**config.mk**
```make
export PLATFORM = ihp-sg13g2
export DESIGN_NAME = param_stack_flat
export DESIGN_NICKNAME = d
export VERILOG_FILES = /design/src/rtl/param_stack_if.sv /design/src/rtl/param_stack.sv /design/src/flat_wrapper.sv
export SDC_FILE = /design/constraint.sdc
export NUM_CORES = 1
export LEC_CHECK = 0
export BUFFER_PORTS_ARGS = -buffer_cell sg13g2_buf_4
export CAP_MARGIN = 20
export CORE_MARGIN = 24
export CORE_UTILIZATION = 48
export CTS_CLUSTER_DIAMETER = 40
export CTS_CLUSTER_SIZE = 5
export DETAILED_ROUTE_END_ITERATION = 10
export GPL_ROUTABILITY_DRIVEN = 0
export HOLD_SLACK_MARGIN = 0.1
export PLACE_DENSITY = 0.82
export SLEW_MARGIN = 20
export SYNTH_ARGS = -nofsm -noshare
export SYNTH_HDL_FRONTEND = slang
export SYNTH_SLANG_ARGS = --single-unit
```
**constraint.sdc**
```tcl
create_clock -name clk -period 1.5 [get_ports clk]
set_input_delay 0.15 -clock clk [delete_from_list [all_inputs] [get_ports clk]]
set_output_delay 0.15 -clock clk [all_outputs]
set_load 0.05 [all_outputs]
```
**src/rtl/param_stack_if.sv**
```systemverilog
// param_stack_if
//   Command/status bundle for param_stack.
//   master : drives op, push_data, clr_err; observes all status.
//   slave  : the stack itself; consumes commands, drives pop_data, pop_valid,
//            top, count, full, empty, overflow, underflow.
//   op encoding: 0=PUSH, 1=POP, 2=NOP, 3=REPLACE.
interface param_stack_if #(
  parameter int WIDTH = 32,
  parameter int DEPTH = 8
);
  localparam int CNT_W = $clog2(DEPTH + 1);

  logic [1:0]       op;
  logic [WIDTH-1:0] push_data;
  logic             clr_err;
  logic [WIDTH-1:0] pop_data;
  logic             pop_valid;
  logic [WIDTH-1:0] top;
  logic [CNT_W-1:0] count;
  logic             full;
  logic             empty;
  logic             overflow;
  logic             underflow;

  modport master (
    output op, push_data, clr_err,
    input  pop_data, pop_valid, top, count, full, empty, overflow, underflow
  );

  modport slave (
    input  op, push_data, clr_err,
    output pop_data, pop_valid, top, count, full, empty, overflow, underflow
  );
endinterface

```
**src/rtl/param_stack.sv**
```systemverilog
// param_stack
//   LIFO stack of DEPTH words of WIDTH bits with PUSH, POP, REPLACE and NOP.
//   REPLACE returns the current top on pop_data and overwrites it in the same
//   edge; on an empty stack it behaves as a PUSH without raising an error.
//   Ports:
//     clk  - rising-edge clock
//     rst  - synchronous active-high reset (count, pop_data, pop_valid, flags)
//     bus  - param_stack_if.slave: command inputs and status outputs
//   top/full/empty are combinational from the registered count; pop_data,
//   pop_valid, count and the sticky flags are registered.
module param_stack #(
  parameter int WIDTH = 32,
  parameter int DEPTH = 8
) (
  input  logic        clk,
  input  logic        rst,
  param_stack_if.slave bus
);
  localparam int CNT_W = $clog2(DEPTH + 1);
  localparam int IDX_W = $clog2(DEPTH);

  typedef enum logic [1:0] {
    OP_PUSH    = 2'd0,
    OP_POP     = 2'd1,
    OP_NOP     = 2'd2,
    OP_REPLACE = 2'd3
  } op_t;

  logic [WIDTH-1:0] mem [DEPTH];
  logic [CNT_W-1:0] count_q, count_d;
  logic [WIDTH-1:0] pop_data_q;
  logic             pop_valid_q;
  logic             overflow_q, underflow_q;

  op_t              op_e;
  logic             full_w, empty_w;
  logic [IDX_W-1:0] top_idx;
  logic [IDX_W-1:0] wr_idx;
  logic             wr_en;
  logic             pop_load;
  logic             ovf_set, unf_set;

  assign op_e    = op_t'(bus.op);
  assign full_w  = (count_q == CNT_W'(DEPTH));
  assign empty_w = (count_q == '0);
  // Only meaningful when non-empty; the wrapped value at count 0 is masked on top.
  assign top_idx = IDX_W'(count_q - CNT_W'(1));

  always_comb begin
    wr_en    = 1'b0;
    wr_idx   = IDX_W'(count_q);
    count_d  = count_q;
    pop_load = 1'b0;
    ovf_set  = 1'b0;
    unf_set  = 1'b0;
    unique case (op_e)
      OP_PUSH: begin
        if (!full_w) begin
          wr_en   = 1'b1;
          count_d = count_q + CNT_W'(1);
        end else begin
          ovf_set = 1'b1;
        end
      end
      OP_POP: begin
        if (!empty_w) begin
          pop_load = 1'b1;
          count_d  = count_q - CNT_W'(1);
        end else begin
          unf_set = 1'b1;
        end
      end
      OP_REPLACE: begin
        if (!empty_w) begin
          // Read-old / write-new on the same slot; full is allowed here.
          pop_load = 1'b1;
          wr_en    = 1'b1;
          wr_idx   = top_idx;
        end else begin
          wr_en   = 1'b1;
          count_d = CNT_W'(1);
        end
      end
      default: ;
    endcase
  end

  // Storage is deliberately not reset; top masks it while empty.
  always_ff @(posedge clk) begin
    if (wr_en && !rst) begin
      mem[wr_idx] <= bus.push_data;
    end
  end

  always_ff @(posedge clk) begin
    if (rst) begin
      count_q     <= '0;
      pop_data_q  <= '0;
      pop_valid_q <= 1'b0;
      overflow_q  <= 1'b0;
      underflow_q <= 1'b0;
    end else begin
      count_q     <= count_d;
      pop_valid_q <= pop_load;
      if (pop_load) begin
        pop_data_q <= mem[top_idx];
      end
      // A new error in the same cycle as clr_err wins over the clear.
      overflow_q  <= ovf_set | (overflow_q  & ~bus.clr_err);
      underflow_q <= unf_set | (underflow_q & ~bus.clr_err);
    end
  end

  assign bus.pop_data  = pop_data_q;
  assign bus.pop_valid = pop_valid_q;
  assign bus.count     = count_q;
  assign bus.full      = full_w;
  assign bus.empty     = empty_w;
  assign bus.top       = empty_w ? '0 : mem[top_idx];
  assign bus.overflow  = overflow_q;
  assign bus.underflow = underflow_q;
endmodule

```
**src/flat_wrapper.sv**
```systemverilog
// flat-port wrapper written by rule: the top's interface ports become plain ports
module param_stack_flat 
#(
  parameter int WIDTH = 32,
  parameter int DEPTH = 8
)
  (clk, rst, bus_op, bus_push_data, bus_clr_err, bus_pop_data, bus_pop_valid, bus_top, bus_count, bus_full, bus_empty, bus_overflow, bus_underflow);
  param_stack_if #(.WIDTH(WIDTH), .DEPTH(DEPTH)) bus_i ();
  input  logic clk;
  input  logic rst;
  input wire logic [$bits(bus_i.op)-1:0] bus_op;
  input wire logic [$bits(bus_i.push_data)-1:0] bus_push_data;
  input wire logic [$bits(bus_i.clr_err)-1:0] bus_clr_err;
  output wire logic [$bits(bus_i.pop_data)-1:0] bus_pop_data;
  output wire logic [$bits(bus_i.pop_valid)-1:0] bus_pop_valid;
  output wire logic [$bits(bus_i.top)-1:0] bus_top;
  output wire logic [$bits(bus_i.count)-1:0] bus_count;
  output wire logic [$bits(bus_i.full)-1:0] bus_full;
  output wire logic [$bits(bus_i.empty)-1:0] bus_empty;
  output wire logic [$bits(bus_i.overflow)-1:0] bus_overflow;
  output wire logic [$bits(bus_i.underflow)-1:0] bus_underflow;
  assign bus_i.op = bus_op;
  assign bus_i.push_data = bus_push_data;
  assign bus_i.clr_err = bus_clr_err;
  assign bus_pop_data = bus_i.pop_data;
  assign bus_pop_valid = bus_i.pop_valid;
  assign bus_top = bus_i.top;
  assign bus_count = bus_i.count;
  assign bus_full = bus_i.full;
  assign bus_empty = bus_i.empty;
  assign bus_overflow = bus_i.overflow;
  assign bus_underflow = bus_i.underflow;
  param_stack #(.WIDTH(WIDTH), .DEPTH(DEPTH)) u_core (.clk(clk), .rst(rst), .bus(bus_i));
endmodule
```
==> results of run 1 <==
==> flip-flops by register name, summed over array words and instances, names as in the netlist <==
name                  flops
u_core.bus.count          4
u_core.bus.overflow       1
u_core.bus.pop_data      32
u_core.bus.pop_valid      1
u_core.bus.underflow      1
u_core.mem              256
==> layer usage <==
metal,global-route usage,routed length (µm)
Metal2,0.282,38700
Metal3,0.144,27100
Metal4,0.00887,8930
Metal5,0,73
==> logic make-up after synthesis <==
logic type / Yosys count / share of synthesized area
AO/OA/AOI/OAI: 164 / 0.0650
XOR/XNOR: 2 / 0.00115
buffers and inverters: 144 / 0.0512
flip-flops: 295 / 0.571
multiplexers: 315 / 0.236
other: 1 / 0.000287
AND/OR/NAND/NOR: 222 / 0.0755
==> how the worst min path moves through the flow <==
stage	startpoint	end	slack [ns]	cells after the start
floorplan	bus_clr_err	u_core.bus.underflow	0.29	2
global placement	u_core.bus.pop_data[22]	u_core.bus.pop_data[22]	0.29	2
detailed placement	u_core.bus.pop_data[22]	u_core.bus.pop_data[22]	0.29	2
CTS	rst	u_core.bus.pop_data[13]	0.27	3
global route	rst	u_core.bus.pop_data[10]	0.24	3
finish	rst	u_core.bus.pop_data[10]	0.30	3
==> final cells by class <==
class                           count  area, µm²
Tie cell                          295       2140
Clock inverter                     12       70.8
Inverter                           20        109
Clock buffer                      102       4500
Multi-Input combinational cell    703       9890
Fill cell                        1759      14300
Timing Repair Buffer              409       6620
Sequential cell                   295      14500
==> synthesized netlist by cell type (6+ instances only) <==
library cell	instances
mux2_1	302
dfrbpq_1	295
buf_1	78
o21ai_1	64
nor2_1	62
a21oi_1	44
nand2_1	40
a22oi_1	39
nand2b_1	34
buf_2	29
nand3_1	24
inv_1	20
a221oi_1	15
and2_1	13
mux4_1	13
nor2b_1	10
nor4_1	10
buf_8	9
or2_1	8
or4_1	8
buf_4	7
nor3_1	6
==> where the power goes <==
| part | switching [mW] | internal, mW | total [mW] |
|---|---|---|---|
| registers | 1.31 | 14.6 | 15.9 |
| clock network | 3.59 | 9.58 | 13.2 |
| logic | 4.07 | 4.16 | 8.23 |
| total | 8.96 | 28.4 | 37.3 |
==> critical path: stages, from the launching register on <==
cell,delay (ns)
dfrbpq_2,0.26
buf_8,0.12
buf_16,0.07
buf_2,0.10
mux2_1,0.21
mux4_1,0.23
o21ai_1,0.07
buf_2,0.14
nor2_2,0.05
buf_8,0.10
==> what timing repair did <==
action / in CTS / in global routing
cloned: 0 / 0
setup buffers: 71 / 55
endpoints found under the setup margin: 52 / 222
resized for setup: 148 / 138
pin swaps: 34 / 39
hold endpoints to repair: 262 / 0
hold buffers: 36 / 0
==> key figures, run 1 <==
Run status
  • Status: finished, violations left
  • Failing checks: fanout limit, setup timing

GRT
  • Global route total overflow: 0
  • Largest net degree at the start of global routing: 17
  • Initial antenna violation count: 0
  • Total GRT Usage: 0.105
  • First-pass GRT wire length: 92.2 mm
  • Vias in the first global route: 11700

Setup path
  • WP data required: 1.35 ns
  • Flop2flop setup slack: -0.30 ns
  • Reg2Reg Depth: 15
  • Reg-to-Reg End: u_core.bus.pop_data[19]
  • CP startpoint: u_core.bus.count[1]
  • Reg2reg start: u_core.bus.count[1]
  • CP Capture Type: output pin
  • Max FO, Critical Path: 7
  • CP Class: flip-flop to output pin
  • Startpoint class of the critical path: flip-flop
  • Setup crit end: bus_top[12]
  • Critical path data arrival time: 1.75 ns

Power and ir drop
  • Final Power: 37.3 mW
  • Leakage: 1360 nW
  • Peak VDD IR: 16.5 mV
  • Pwr per Cell Area: 988 mW/mm²

STA
  • Slew @ Worst Pin: 0.291 ns
  • Slew margin rel.: 0.884
  • Hold Vio Cnt, Final: 0
  • Min cycle time layout: 1.90 ns
  • Slew Viols, Final: 0
  • Final worst slack: -0.396 ns
  • Setup TNS: -31.84 ns
  • Min Hold Slack: 0.298 ns
  • Max-fanout violation count: 1
  • RSZ-0062 raised after global routing: yes
  • Worst clock skew: 0.0117 ns
  • Crit share post-route: 1.26
  • Fmax: 0.527 GHz
  • Final setup fails: 273

Drt
  • Routed Antenna Nets: 0
  • Via density: 6.76
  • Vias after detailed routing: 12400
  • Post-DR wirelength/cell: 40.8 µm
  • DRT iter0 DRCs: 1289
  • DRC Markers: 0
  • DR pass1 iterations: 5
  • Wirelength, routed: 74.9 mm

Clock tree
  • Worst skew pair latency: 0.41 ns
  • Reg clk slew, reported paths: 0.03 ns
  • Root Buffer: buf_8
  • TritonCTS clock tree: done
  • # H-tree levels: 4
  • Total CTS buffers: 82
  • CTS Sinks: 295
  • Bufs on Longest Clock Path: 3

Yosys
  • Netlist Area Pre-Place: 0.0253 mm²
  • Cells after synthesis: 1143
  • Ys Warns: 1
  • Sequential fraction of the synthesis area: 0.571
  • Synth top area share: 0.571
  • Synth Flop Type: dfrbpq_1
  • Number of distinct library cells after synthesis: 32
  • Top cells by area, synth: dfrbpq_1, mux2_1, o21ai_1
  • Yosys top cell by area: dfrbpq_1
  • #FFs+latches synth: 295
  • Synth Area per Inst: 22.2 µm²

Cells and area
  • Commonest non-fill, non-tap cell in the layout: mux2_1
  • Share of layout cells above drive strength 1: 0.248
  • Fin nets: 1843
  • Post-layout util: 0.726
  • Post-route cell area: 0.0378 mm²
  • Diode count: 0
  • Final Non-Filler Cells: 1836
  • Area grow syn2layout: 49.2%
  • Most frequent cells in the layout: mux2_1, tiehi, dfrbpq_1, buf_16, buf_1

Min path
  • Min-delay worst type: input port to flip-flop

Placement
  • Dpl cells: 1582
  • PortBufs: 109
  • HPWL after DPL: 38.7 mm
  • DP Worst Slack: -0.00734 ns
  • Placed Area: 0.0296 mm²

Floorplan
  • Die Ht: 278 µm
  • Row count: 60
  • Core footprint: 0.0520 mm²
  • Num ports: 110
  • Die width: 278 µm
  • Tapcells: 0
  • Initial core utilization: 0.487
  • Die ar.: 0.0771 mm²

Job
  • MaxCap Viol Count: 0
Note: power is estimated with default switching activity, not from simulation.
==> inputs of run 2 (changes only) <==
--- a/config.mk
+++ b/config.mk
@@ -7,6 +7,7 @@
 export LEC_CHECK = 0
 export BUFFER_PORTS_ARGS = -buffer_cell sg13g2_buf_4
 export CAP_MARGIN = 20
+export CORE_ASPECT_RATIO = 1.5
 export CORE_MARGIN = 24
 export CORE_UTILIZATION = 48
 export CTS_CLUSTER_DIAMETER = 40
==> run 2 against run 1 <==
The run still ends with fanout limit, setup timing unresolved. Global-route usage increased by 0.24 points. Combinational power up 5.6%. Routed wire length up 2.2%. Via count rose by 2.9%. Register-to-register slack better by 0.02 ns. Setup slack improved by 0.052 ns. Sequential power hardly changed. Clock skew is 0.0014 ns higher. Die area increased by 0.59%. Non-clock buffer count increased by 46. Worst hold slack worse by 0.053 ns. Critical path type unchanged.
==> key figures, run 2 (synthesis gave the netlist of run 1 again) <==
Run status
  • Status: finished, violations left
  • Failing checks: fanout limit, setup timing

Power and ir drop
  • Leakage: 1350 nW
  • Peak VDD IR: 8.81 mV
  • Final Power: 35.7 mW
  • Pwr per Cell Area: 954 mW/mm²

Floorplan
  • Die width: 236 µm
  • Die Ht: 329 µm
  • Core footprint: 0.0517 mm²
  • Num ports: 110
  • Initial core utilization: 0.490
  • Tapcells: 0
  • Die ar.: 0.0776 mm²
  • Row count: 73

STA
  • Final setup fails: 280
  • Setup TNS: -45.41 ns
  • Final worst slack: -0.344 ns
  • Slew @ Worst Pin: 0.311 ns
  • Crit share post-route: 1.23
  • RSZ-0062 raised after global routing: yes
  • Fmax: 0.542 GHz
  • Slew margin rel.: 0.876
  • Slew Viols, Final: 0
  • Hold Vio Cnt, Final: 0
  • Min cycle time layout: 1.84 ns
  • Max-fanout violation count: 1
  • Worst clock skew: 0.0131 ns

Job
  • MaxCap Viol Count: 0

Clock tree
  • Worst skew pair latency: 0.40 ns
  • CTS Sinks: 295
  • TritonCTS clock tree: done
  • Total CTS buffers: 77
  • Bufs on Longest Clock Path: 3
  • # H-tree levels: 4
  • Root Buffer: buf_8
  • Reg clk slew, reported paths: 0.02 ns

Min path
  • Min-delay worst type: input port to flip-flop
  • Hold Path Stages: 4

Cells and area
  • Share of layout cells above drive strength 1: 0.248
  • Diode count: 0
  • Final Non-Filler Cells: 1855
  • Most frequent cells in the layout: mux2_1, tiehi, dfrbpq_1, buf_1, buf_8
  • Area grow syn2layout: 47.8%
  • Largest register FFs: 256
  • Fill cell count: 1751
  • Most flops, register: u_core.mem
  • Multi-input logic area: 0.00995 mm²
  • Post-layout util: 0.725
  • FF+latch area: 0.0145 mm²
  • Commonest non-fill, non-tap cell in the layout: mux2_1
  • Fin nets: 1884

Drt
  • Routed Antenna Nets: 0
  • DRT iter0 DRCs: 1361
  • Post-DR wirelength/cell: 41.2 µm
  • Vias after detailed routing: 12800
  • DRC Markers: 0
  • DR pass1 iterations: 5
  • Wirelength, routed: 76.5 mm
  • Via density: 6.89

GRT
  • First-pass GRT wire length: 93.7 mm
  • Global route total overflow: 0
  • Largest net degree at the start of global routing: 17
  • Total GRT Usage: 0.107
  • Initial antenna violation count: 0
  • Vias in the first global route: 11900

Placement
  • DP Worst Slack: -0.0719 ns
  • PortBufs: 109
  • Dpl cells: 1575
  • HPWL after DPL: 38.0 mm

Setup path
  • CP Capture Type: output pin
  • Critical path data arrival time: 1.69 ns
  • CP Class: flip-flop to output pin
  • Slowest stage delay, CP: 0.23 ns
  • CP max-delay cell: mux4_1
  • Max FO, Critical Path: 6
  • WP data required: 1.35 ns
  • Crit path cell chain: buf_8 -> buf_16 -> buf_16 -> buf_2 -> buf_1 -> nand2b_1 -> mux4_1 -> o21ai_1 -> buf_2 -> nor2_2 -> buf_8
  • Reg2Reg Depth: 17
  • Startpoint class of the critical path: flip-flop
run 2: final timing paths:
kind	end	start	slack, ns
setup / recovery	bus_top[2]	u_core.bus.count[1]	-0.34
hold / removal	u_core.bus.count[0]	bus_op[1]	0.24
setup reg to reg	u_core.bus.pop_data[19]	u_core.bus.count[1]	-0.28
hold reg to reg	u_core.bus.pop_data[30]	u_core.bus.pop_data[30]	0.30
run 2: area by class of cell:
cell class | instances | share of cell area
clock buffers | 85 | 0.0988
clock inverters | 2 | 0.000291
inverters | 20 | 0.00305
multi-input cells | 703 | 0.266
flip-flops and latches | 295 | 0.386
tie cells | 295 | 0.0572
repair buffers | 455 | 0.189
run 2: layer usage:
metal	wire length, µm	track usage
Metal2	40100	0.294
Metal3	26900	0.140
Metal4	9350	0.0123
Metal5	149	0
run 2: critical path: cells and delay by family, from the launching register on:
| family | cells | cell delay (ns) |
|---|---|---|
| buf+inv | 7 | 0.62 |
| mux | 1 | 0.23 |
| flops | 1 | 0.21 |
| simple gates | 2 | 0.15 |
| compound gates | 1 | 0.06 |
run 2: report_power, final:
| part | switching [mW] | internal (mW) |
|---|---|---|
| combinational | 4.25 | 4.44 |
| sequential | 1.29 | 14.6 |
| clock | 3.24 | 7.85 |
run 2: timing repair:
action,4_1_cts,5_1_grt
resized for setup,199,144
hold buffers,35,0
setup endpoints to repair,104,285
setup buffers,108,79
pin swaps,47,81
hold endpoints to repair,262,0
run 2: per-stage QoR:
stage | hold slack [ns] | cell area (µm²)
2_1_floorplan | 0.290 | 27600
3_3_place_gp | 0.290 | 29500
3_5_place_dp | 0.295 | 29500
4_1_cts | 0.105 | 36000
5_1_grt | 0.201 | 37400
6_report | 0.245 | 37400
